==> src/rtl/xadc_pkg.sv <==
// -----------------------------------------------------------------------------
// xadc_pkg : shared DRP widths, FSM state type and XADC register addresses. rev 1.0
// -----------------------------------------------------------------------------
`default_nettype none

package xadc_pkg;

    localparam int DRP_ADDR_W = 7;
    localparam int DRP_DATA_W = 16;

    typedef enum logic [1:0] {
        IDLE  = 2'd0,
        ISSUE = 2'd1,
        WAIT  = 2'd2,
        DONE  = 2'd3
    } drp_state_t;

    localparam logic [DRP_ADDR_W-1:0] ADDR_TEMP   = 7'h00;
    localparam logic [DRP_ADDR_W-1:0] ADDR_VCCINT = 7'h01;
    localparam logic [DRP_ADDR_W-1:0] ADDR_VAUX3  = 7'h13;
    localparam logic [DRP_ADDR_W-1:0] ADDR_CFG0   = 7'h40;

    // Index width that stays legal when only one requester exists.
    function automatic int idx_width(input int n);
        return (n > 1) ? $clog2(n) : 1;
    endfunction

endpackage

`default_nettype wire

==> src/rtl/xadc_drp_arbiter_rr_arbiter.sv <==
// -----------------------------------------------------------------------------
// rr_arbiter : combinational round-robin pick, first set request at or above ptr. rev 1.0
// -----------------------------------------------------------------------------
`default_nettype none

module rr_arbiter
    import xadc_pkg::*;
#(
    parameter int NREQ  = 2,
    parameter int IDX_W = idx_width(NREQ)
) (
    input  logic [NREQ-1:0]  req_i,
    input  logic [IDX_W-1:0] ptr_i,
    output logic             valid_o,
    output logic [NREQ-1:0]  gnt_o,
    output logic [IDX_W-1:0] idx_o
);

    function automatic logic [IDX_W-1:0] wrap_add(input logic [IDX_W-1:0] p, input int k);
        int s;
        s = int'(p) + k;
        if (s >= NREQ) s = s - NREQ;
        return IDX_W'(s);
    endfunction

    always_comb begin
        valid_o = 1'b0;
        gnt_o   = '0;
        idx_o   = '0;
        for (int k = 0; k < NREQ; k++) begin
            if (!valid_o && req_i[wrap_add(ptr_i, k)]) begin
                valid_o                    = 1'b1;
                idx_o                      = wrap_add(ptr_i, k);
                gnt_o[wrap_add(ptr_i, k)]  = 1'b1;
            end
        end
    end

endmodule

`default_nettype wire

==> src/rtl/xadc_drp_arbiter.sv <==
// -----------------------------------------------------------------------------
// xadc_drp_arbiter : shares one XADC DRP among NREQ requesters, one access per handshake. rev 1.0
// -----------------------------------------------------------------------------
`default_nettype none

module xadc_drp_arbiter
    import xadc_pkg::*;
#(
    parameter int NREQ    = 2,
    parameter int TIMEOUT = 64,
    parameter int ADDR_W  = DRP_ADDR_W
) (
    input  logic                                clk,
    input  logic                                rst,
    input  logic [NREQ-1:0]                     req,
    input  logic [NREQ-1:0]                     req_we,
    input  logic [NREQ-1:0][ADDR_W-1:0]         req_addr,
    input  logic [NREQ-1:0][DRP_DATA_W-1:0]     req_wdata,
    output logic [NREQ-1:0]                     ack,
    output logic [DRP_DATA_W-1:0]               rdata,
    output logic                                err,
    output logic                                busy,
    output logic                                drp_den,
    output logic                                drp_dwe,
    output logic [ADDR_W-1:0]                   drp_daddr,
    output logic [DRP_DATA_W-1:0]               drp_di,
    input  logic                                drp_drdy,
    input  logic [DRP_DATA_W-1:0]               drp_do
);

    localparam int                IDX_W    = idx_width(NREQ);
    localparam int                CNT_W    = $clog2(TIMEOUT);
    localparam logic [CNT_W-1:0]  CNT_LAST = CNT_W'(TIMEOUT - 1);
    localparam logic [IDX_W-1:0]  IDX_LAST = IDX_W'(NREQ - 1);

    drp_state_t             state_q, state_d;
    logic [IDX_W-1:0]       rr_q, rr_d;
    logic [IDX_W-1:0]       gidx_q, gidx_d;
    logic [NREQ-1:0]        gnt_q, gnt_d;
    logic                   we_q, we_d;
    logic [CNT_W-1:0]       cnt_q, cnt_d;
    logic [NREQ-1:0]        ack_q, ack_d;
    logic [DRP_DATA_W-1:0]  rdata_q, rdata_d;
    logic                   err_q, err_d;
    logic                   busy_q, busy_d;
    logic                   den_q, den_d;
    logic                   dwe_q, dwe_d;
    logic [ADDR_W-1:0]      daddr_q, daddr_d;
    logic [DRP_DATA_W-1:0]  di_q, di_d;

    logic                   arb_valid;
    logic [NREQ-1:0]        arb_gnt;
    logic [IDX_W-1:0]       arb_idx;

    rr_arbiter #(
        .NREQ   (NREQ),
        .IDX_W  (IDX_W)
    ) u_rr (
        .req_i   (req),
        .ptr_i   (rr_q),
        .valid_o (arb_valid),
        .gnt_o   (arb_gnt),
        .idx_o   (arb_idx)
    );

    always_ff @(posedge clk or posedge rst) begin
        if (rst) begin
            state_q <= IDLE;
            rr_q    <= '0;
            gidx_q  <= '0;
            gnt_q   <= '0;
            we_q    <= 1'b0;
            cnt_q   <= '0;
            ack_q   <= '0;
            rdata_q <= '0;
            err_q   <= 1'b0;
            busy_q  <= 1'b0;
            den_q   <= 1'b0;
            dwe_q   <= 1'b0;
            daddr_q <= '0;
            di_q    <= '0;
        end else begin
            state_q <= state_d;
            rr_q    <= rr_d;
            gidx_q  <= gidx_d;
            gnt_q   <= gnt_d;
            we_q    <= we_d;
            cnt_q   <= cnt_d;
            ack_q   <= ack_d;
            rdata_q <= rdata_d;
            err_q   <= err_d;
            busy_q  <= busy_d;
            den_q   <= den_d;
            dwe_q   <= dwe_d;
            daddr_q <= daddr_d;
            di_q    <= di_d;
        end
    end

    // Outputs are registered, so each one is loaded on the transition into the
    // state where it must be visible (den/dwe/daddr/di on entry to ISSUE, ack on entry to DONE).
    always_comb begin
        state_d = state_q;
        rr_d    = rr_q;
        gidx_d  = gidx_q;
        gnt_d   = gnt_q;
        we_d    = we_q;
        cnt_d   = cnt_q;
        ack_d   = '0;
        rdata_d = rdata_q;
        err_d   = err_q;
        busy_d  = busy_q;
        den_d   = 1'b0;
        dwe_d   = 1'b0;
        daddr_d = daddr_q;
        di_d    = di_q;

        case (state_q)
            IDLE: begin
                if (arb_valid) begin
                    gidx_d  = arb_idx;
                    gnt_d   = arb_gnt;
                    we_d    = req_we[arb_idx];
                    daddr_d = req_addr[arb_idx];
                    di_d    = req_wdata[arb_idx];
                    den_d   = 1'b1;
                    dwe_d   = req_we[arb_idx];
                    busy_d  = 1'b1;
                    state_d = ISSUE;
                end
            end
            ISSUE: begin
                cnt_d   = '0;
                state_d = WAIT;
            end
            WAIT: begin
                if (drp_drdy) begin
                    rdata_d = we_q ? '0 : drp_do;
                    err_d   = 1'b0;
                    ack_d   = gnt_q;
                    state_d = DONE;
                end else if (cnt_q == CNT_LAST) begin
                    rdata_d = '0;
                    err_d   = 1'b1;
                    ack_d   = gnt_q;
                    state_d = DONE;
                end else begin
                    cnt_d = cnt_q + 1'b1;
                end
            end
            DONE: begin
                rr_d    = (gidx_q == IDX_LAST) ? '0 : gidx_q + 1'b1;
                busy_d  = 1'b0;
                state_d = IDLE;
            end
            default: state_d = IDLE;
        endcase
    end

    assign ack       = ack_q;
    assign rdata     = rdata_q;
    assign err       = err_q;
    assign busy      = busy_q;
    assign drp_den   = den_q;
    assign drp_dwe   = dwe_q;
    assign drp_daddr = daddr_q;
    assign drp_di    = di_q;

endmodule

`default_nettype wire

==> config.mk <==
export PLATFORM = asap7
export DESIGN_NAME = xadc_drp_arbiter
export DESIGN_NICKNAME = d
export VERILOG_FILES = /design/src/rtl/xadc_pkg.sv /design/src/rtl/xadc_drp_arbiter_rr_arbiter.sv /design/src/rtl/xadc_drp_arbiter.sv
export SDC_FILE = /design/constraint.sdc
export NUM_CORES = 1
export LEC_CHECK = 0
export BUFFER_PORTS_ARGS = -buffer_cell BUFx2_ASAP7_75t_R
export CAP_MARGIN = 40
export CELL_PAD_IN_SITES_DETAIL_PLACEMENT = 2
export CELL_PAD_IN_SITES_GLOBAL_PLACEMENT = 2
export CORE_ASPECT_RATIO = 1.75
export CORE_UTILIZATION = 36
export CORNER = TC
export CTS_CLUSTER_DIAMETER = 20
export DETAILED_ROUTE_END_ITERATION = 10
export PLACE_DENSITY_LB_ADDON = 0.1
export SLEW_MARGIN = 0
export SYNTH_ARGS = -nofsm -noshare
export SYNTH_HDL_FRONTEND = slang
export SYNTH_SLANG_ARGS = --single-unit
==> constraint.sdc <==
# times in ps, capacitances in fF
create_clock -name clk -period 450 [get_ports clk]
set_clock_uncertainty 5 [all_clocks]
set_input_delay 22.5 -clock clk [delete_from_list [all_inputs] [get_ports clk]]
set_output_delay 22.5 -clock clk [all_outputs]
set_load 2 [all_outputs]
==> flow_results.xml <==
<?xml version="1.0" encoding="UTF-8"?>
<metrics>
  <group name="global_route">
    <metric name="grt_start_max_net_pins" unit="">58</metric>
    <metric name="gr-usage-all-layers" unit="%">11.94</metric>
    <metric name="number_of_global_route_vias_before_repair" unit="">4089</metric>
    <metric name="global_route_wire_length_before_repair" unit="mm">2.360</metric>
    <metric name="grt_overflow_total" unit="">0</metric>
  </group>
  <group name="die">
    <metric name="core-area" unit="µm²">113.7</metric>
    <metric name="floorplan.rows" unit="">52</metric>
    <metric name="floorplan.die.height" unit="µm">16.31</metric>
    <metric name="design.die.area" unit="µm²">166.1</metric>
    <metric name="initial_util" unit="%">37.06</metric>
    <metric name="fp.dieW" unit="µm">10.18</metric>
    <metric name="pin_count" unit="">114</metric>
  </group>
  <group name="yosys">
    <metric name="yosysMostFrequentCell" unit="">DFFASRHQNx1_ASAP7_75t_R</metric>
    <metric name="synth_seq_cells" unit="">57</metric>
    <metric name="synthesized_netlist_cell_count" unit="">270</metric>
    <metric name="synthesis.yosys.warnings" unit="">1</metric>
    <metric name="syn_area_per_cell" unit="µm²">0.1561</metric>
    <metric name="yosysUniqueCellTypes" unit="">23</metric>
    <metric name="synthesis.area" unit="µm²">42.15</metric>
    <metric name="synth.cells.most_frequent" unit="">DFFASRHQNx1_ASAP7_75t_R, INVx1_ASAP7_75t_R, AND3x1_ASAP7_75t_R</metric>
    <metric name="synth_area_leader_cell" unit="">DFFASRHQNx1_ASAP7_75t_R</metric>
    <metric name="synth-async-reset-ratio" unit="%">100.0</metric>
    <metric name="yosys_most_used_dff" unit="">DFFASRHQNx1_ASAP7_75t_R</metric>
    <metric name="yosysSeqAreaShare" unit="%">51.26</metric>
    <metric name="yosysTopAreaCellShare" unit="%">51.26</metric>
    <metric name="netlist_top_cells_area" unit="">DFFASRHQNx1_ASAP7_75t_R, AOI211x1_ASAP7_75t_R, AOI21x1_ASAP7_75t_R</metric>
  </group>
  <group name="worst_setup_path">
    <metric name="cp.required" unit="ps">501</metric>
    <metric name="cp_cell_sequence" unit="">OR4x1, OR3x1, AO21x1, AO22x1</metric>
    <metric name="worst-path-max-fanout" unit="">19</metric>
    <metric name="crit_slowest_cell" unit="">DFFASRHQNx1_ASAP7_75t_R</metric>
    <metric name="worstPathArrival" unit="ps">388</metric>
    <metric name="critPathMaxStageDelay" unit="ps">95</metric>
    <metric name="r2r_end" unit="">rdata[11]</metric>
    <metric name="worst_path_dominant_cell_family" unit="">compound AO/OA/AOI/OAI gates</metric>
    <metric name="regToRegStartpoint" unit="">cnt_q[0]</metric>
    <metric name="rrSetupSlack" unit="ps">113</metric>
    <metric name="worst-setup-path-type" unit="">reg2reg</metric>
    <metric name="timing.critical_path.from_type" unit="">flop</metric>
    <metric name="critical_path_buffers_and_inverters" unit="">0</metric>
    <metric name="critical_path.endpoint_type" unit="">flop</metric>
    <metric name="rr_worst_depth" unit="">4</metric>
  </group>
  <group name="route">
    <metric name="drc_errors" unit="">0</metric>
    <metric name="first_pass_iters" unit="">3</metric>
    <metric name="post_drt_via_cell_ratio" unit="">6.300</metric>
    <metric name="drt_wl_total" unit="mm">1.834</metric>
    <metric name="routed_length_per_placed_instance" unit="µm">2.809</metric>
    <metric name="initialDrtViolationCount" unit="">57</metric>
    <metric name="ant_nets" unit="">0</metric>
    <metric name="route.vias.total" unit="">4114</metric>
  </group>
  <group name="sta">
    <metric name="achievable_frequency" unit="MHz">2967</metric>
    <metric name="timing_max_transition_violations_final" unit="">0</metric>
    <metric name="rsz_0062_raised_after_global_routing" unit="">false</metric>
    <metric name="max_slew_margin" unit="%">56.74</metric>
    <metric name="report.final.setup_viol" unit="">0</metric>
    <metric name="fin_tns_setup" unit="ps">0</metric>
    <metric name="final.period_utilization" unit="%">74.89</metric>
    <metric name="period_minus_slack" unit="ps">337.0</metric>
    <metric name="worst-slew-pin-transition" unit="ps">138.4</metric>
    <metric name="hold_viol" unit="">0</metric>
  </group>
  <group name="power">
    <metric name="netSwitchingFraction" unit="%">41.58</metric>
    <metric name="fin_total_pwr" unit="µW">797.0</metric>
    <metric name="power_frac_clock" unit="%">18.5</metric>
    <metric name="relative_contribution_of_combinational_cells_to_total_power" unit="%">45.6</metric>
    <metric name="seqPwrFrac" unit="%">35.9</metric>
    <metric name="power.leakage" unit="nW">43.39</metric>
    <metric name="power.net_switching" unit="µW">331.4</metric>
    <metric name="intPower" unit="µW">465.6</metric>
    <metric name="vdd.ir_drop.worst" unit="mV">2.684</metric>
    <metric name="power_density" unit="mW/mm²">12280</metric>
  </group>
  <group name="cts">
    <metric name="cts_inserted_buffers" unit="">9</metric>
    <metric name="clock-root-buffer" unit="">BUFx4_ASAP7_75t_R</metric>
    <metric name="clock_tree.buffer_depth" unit="">2</metric>
    <metric name="clkTransAtPathRegs" unit="ps">22</metric>
    <metric name="cts_h_tree_depth" unit="">3</metric>
    <metric name="cts_setup_buffers" unit="">0</metric>
    <metric name="clk_latency" unit="ps">63</metric>
    <metric name="clkSinkCount" unit="">57</metric>
    <metric name="tritoncts" unit="">done</metric>
  </group>
  <group name="final_layout">
    <metric name="fraction_of_layout_cells_with_a_size_suffix_above_1" unit="%">47.91</metric>
    <metric name="num-nets-final" unit="">613</metric>
    <metric name="syn_to_final_growth" unit="%">53.96</metric>
    <metric name="n_antenna_cell" unit="">0</metric>
  </group>
  <group name="worst_hold_path">
    <metric name="min_path_cells" unit="">5</metric>
    <metric name="worstHoldEndpoint" unit="">drp_di[15]</metric>
    <metric name="hold_start" unit="">req_wdata[31]</metric>
    <metric name="min_path_type" unit="">in2reg</metric>
  </group>
  <group name="place">
    <metric name="port-buffer-count" unit="">113</metric>
    <metric name="dp.final_hpwl" unit="µm">792.2</metric>
    <metric name="global_placer_s_final_weighted_congestion" unit="">0.5132</metric>
  </group>
  <group name="run_status">
    <metric name="result_of_the_run" unit="">finished, final reports clean</metric>
  </group>
  <group name="run">
    <metric name="total_of_max_cap_violations" unit="">0</metric>
  </group>
</metrics>
==> worst reg2reg max path: cells and delay by family, from the launching register on <==
family          cells  stage delay, ps
compound gates      2             125
flops               1              95
simple gates        2             105
==> timing repair <==
item	in CTS	in global routing
hold buffers	104	3
endpoints found under the hold margin	44	12
resized for setup	0	0
==> power by group through the flow <==
stage / sequential (mW) / combinational [mW] / clock [mW]
2_1_floorplan: 0.268 / 0.232 / 0
3_3_place_gp: 0.279 / 0.300 / 0
3_5_place_dp: 0.281 / 0.305 / 0
4_1_cts: 0.277 / 0.338 / 0.141
5_1_grt: 0.289 / 0.378 / 0.151
6_report: 0.286 / 0.363 / 0.147
==> layout make-up <==
type	count	area, µm²
fill	864	48.83
clock buffer	14	1.910
tap	104	3.033
sequential	57	21.61
inverter	52	2.289
timing repair buffer	226	16.97
clock inverter	2	0.1604
multi-input combinational	141	16.43
tie	57	2.493
==> metal layers <==
layer | vias up | routed length, µm | global-route usage (%)
M5 | 0 | 91 | 3.691
M1 | 1405 | - | -
M3 | 293 | 1066 | 27.99
M6 | 0 | 0 | 0
M4 | 75 | 143 | 4.067
M7 | - | 0 | 0
M2 | 2341 | 533 | 21.63
==> layout by cell type (no fill, tap or decap), types with 2 or more instances in the layout <==
| master | n |
|---|---|
| AOI21x1_ASAP7_75t_R | 25 |
| AO22x1_ASAP7_75t_R | 9 |
| OR3x1_ASAP7_75t_R | 3 |
| OR4x1_ASAP7_75t_R | 6 |
| AO32x1_ASAP7_75t_R | 2 |
| DFFASRHQNx1_ASAP7_75t_R | 57 |
| AND3x1_ASAP7_75t_R | 27 |
| TIEHIx1_ASAP7_75t_R | 57 |
| BUFx4_ASAP7_75t_R | 9 |
| BUFx3_ASAP7_75t_R | 4 |
| AO21x1_ASAP7_75t_R | 6 |
| OR2x2_ASAP7_75t_R | 2 |
| NOR2x1_ASAP7_75t_R | 4 |
| BUFx2_ASAP7_75t_R | 220 |
| NOR3x1_ASAP7_75t_R | 2 |
| AND2x2_ASAP7_75t_R | 5 |
| AOI211x1_ASAP7_75t_R | 23 |
| OAI21x1_ASAP7_75t_R | 5 |
| AO22x2_ASAP7_75t_R | 7 |
| INVx1_ASAP7_75t_R | 51 |
| BUFx10_ASAP7_75t_R | 4 |
| OA21x2_ASAP7_75t_R | 6 |
| NAND2x1_ASAP7_75t_R | 8 |
==> metrics by stage <==
step | instances | area, µm² | util, % | setup slack (ps) | hold WS, ps
2_1_floorplan | 326 | 44.60 | - | 180.0 | 25.88
3_3_place_gp | 528 | 54.44 | 47.87 | 137.7 | 42.92
3_5_place_dp | 528 | 54.44 | 47.87 | 132.2 | 43.08
4_1_cts | 648 | 64.09 | 56.36 | 129.8 | 3.840
5_1_grt | 653 | 64.90 | 57.06 | 107.9 | 4.641
6_report | 653 | 64.90 | 57.06 | 113.0 | 5.446
==> kinds of logic after synthesis <==
family,count (synthesis),synth area share (%)
buffers and inverters,71,9.651
other,1,0.1038
AO/OA/AOI/OAI,83,26.32
AND/OR/NAND/NOR,58,12.66
flip-flops,57,51.26
==> flip-flops by register name, indices dropped and copies added, names as in the netlist <==
register / count
busy: 1
drp_di: 16
gnt_q: 2
drp_den: 1
drp_dwe: 1
rdata: 16
rr_q: 1
cnt_q: 6
state_q: 2
we_q: 1
drp_daddr: 7
ack: 2
err: 1
==> worst max-delay path by stage <==
stage,from,slack (ps),to,cells past startpoint
2_1_floorplan,cnt_q[1],180,state_q[0],7
3_3_place_gp,cnt_q[0],138,rdata[5],4
3_5_place_dp,cnt_q[0],132,rdata[5],4
4_1_cts,cnt_q[0],130,rdata[3],4
5_1_grt,cnt_q[0],108,rdata[11],4
6_report,cnt_q[0],113,rdata[11],4
No activity file was read; power rests on OpenSTA's default activity.
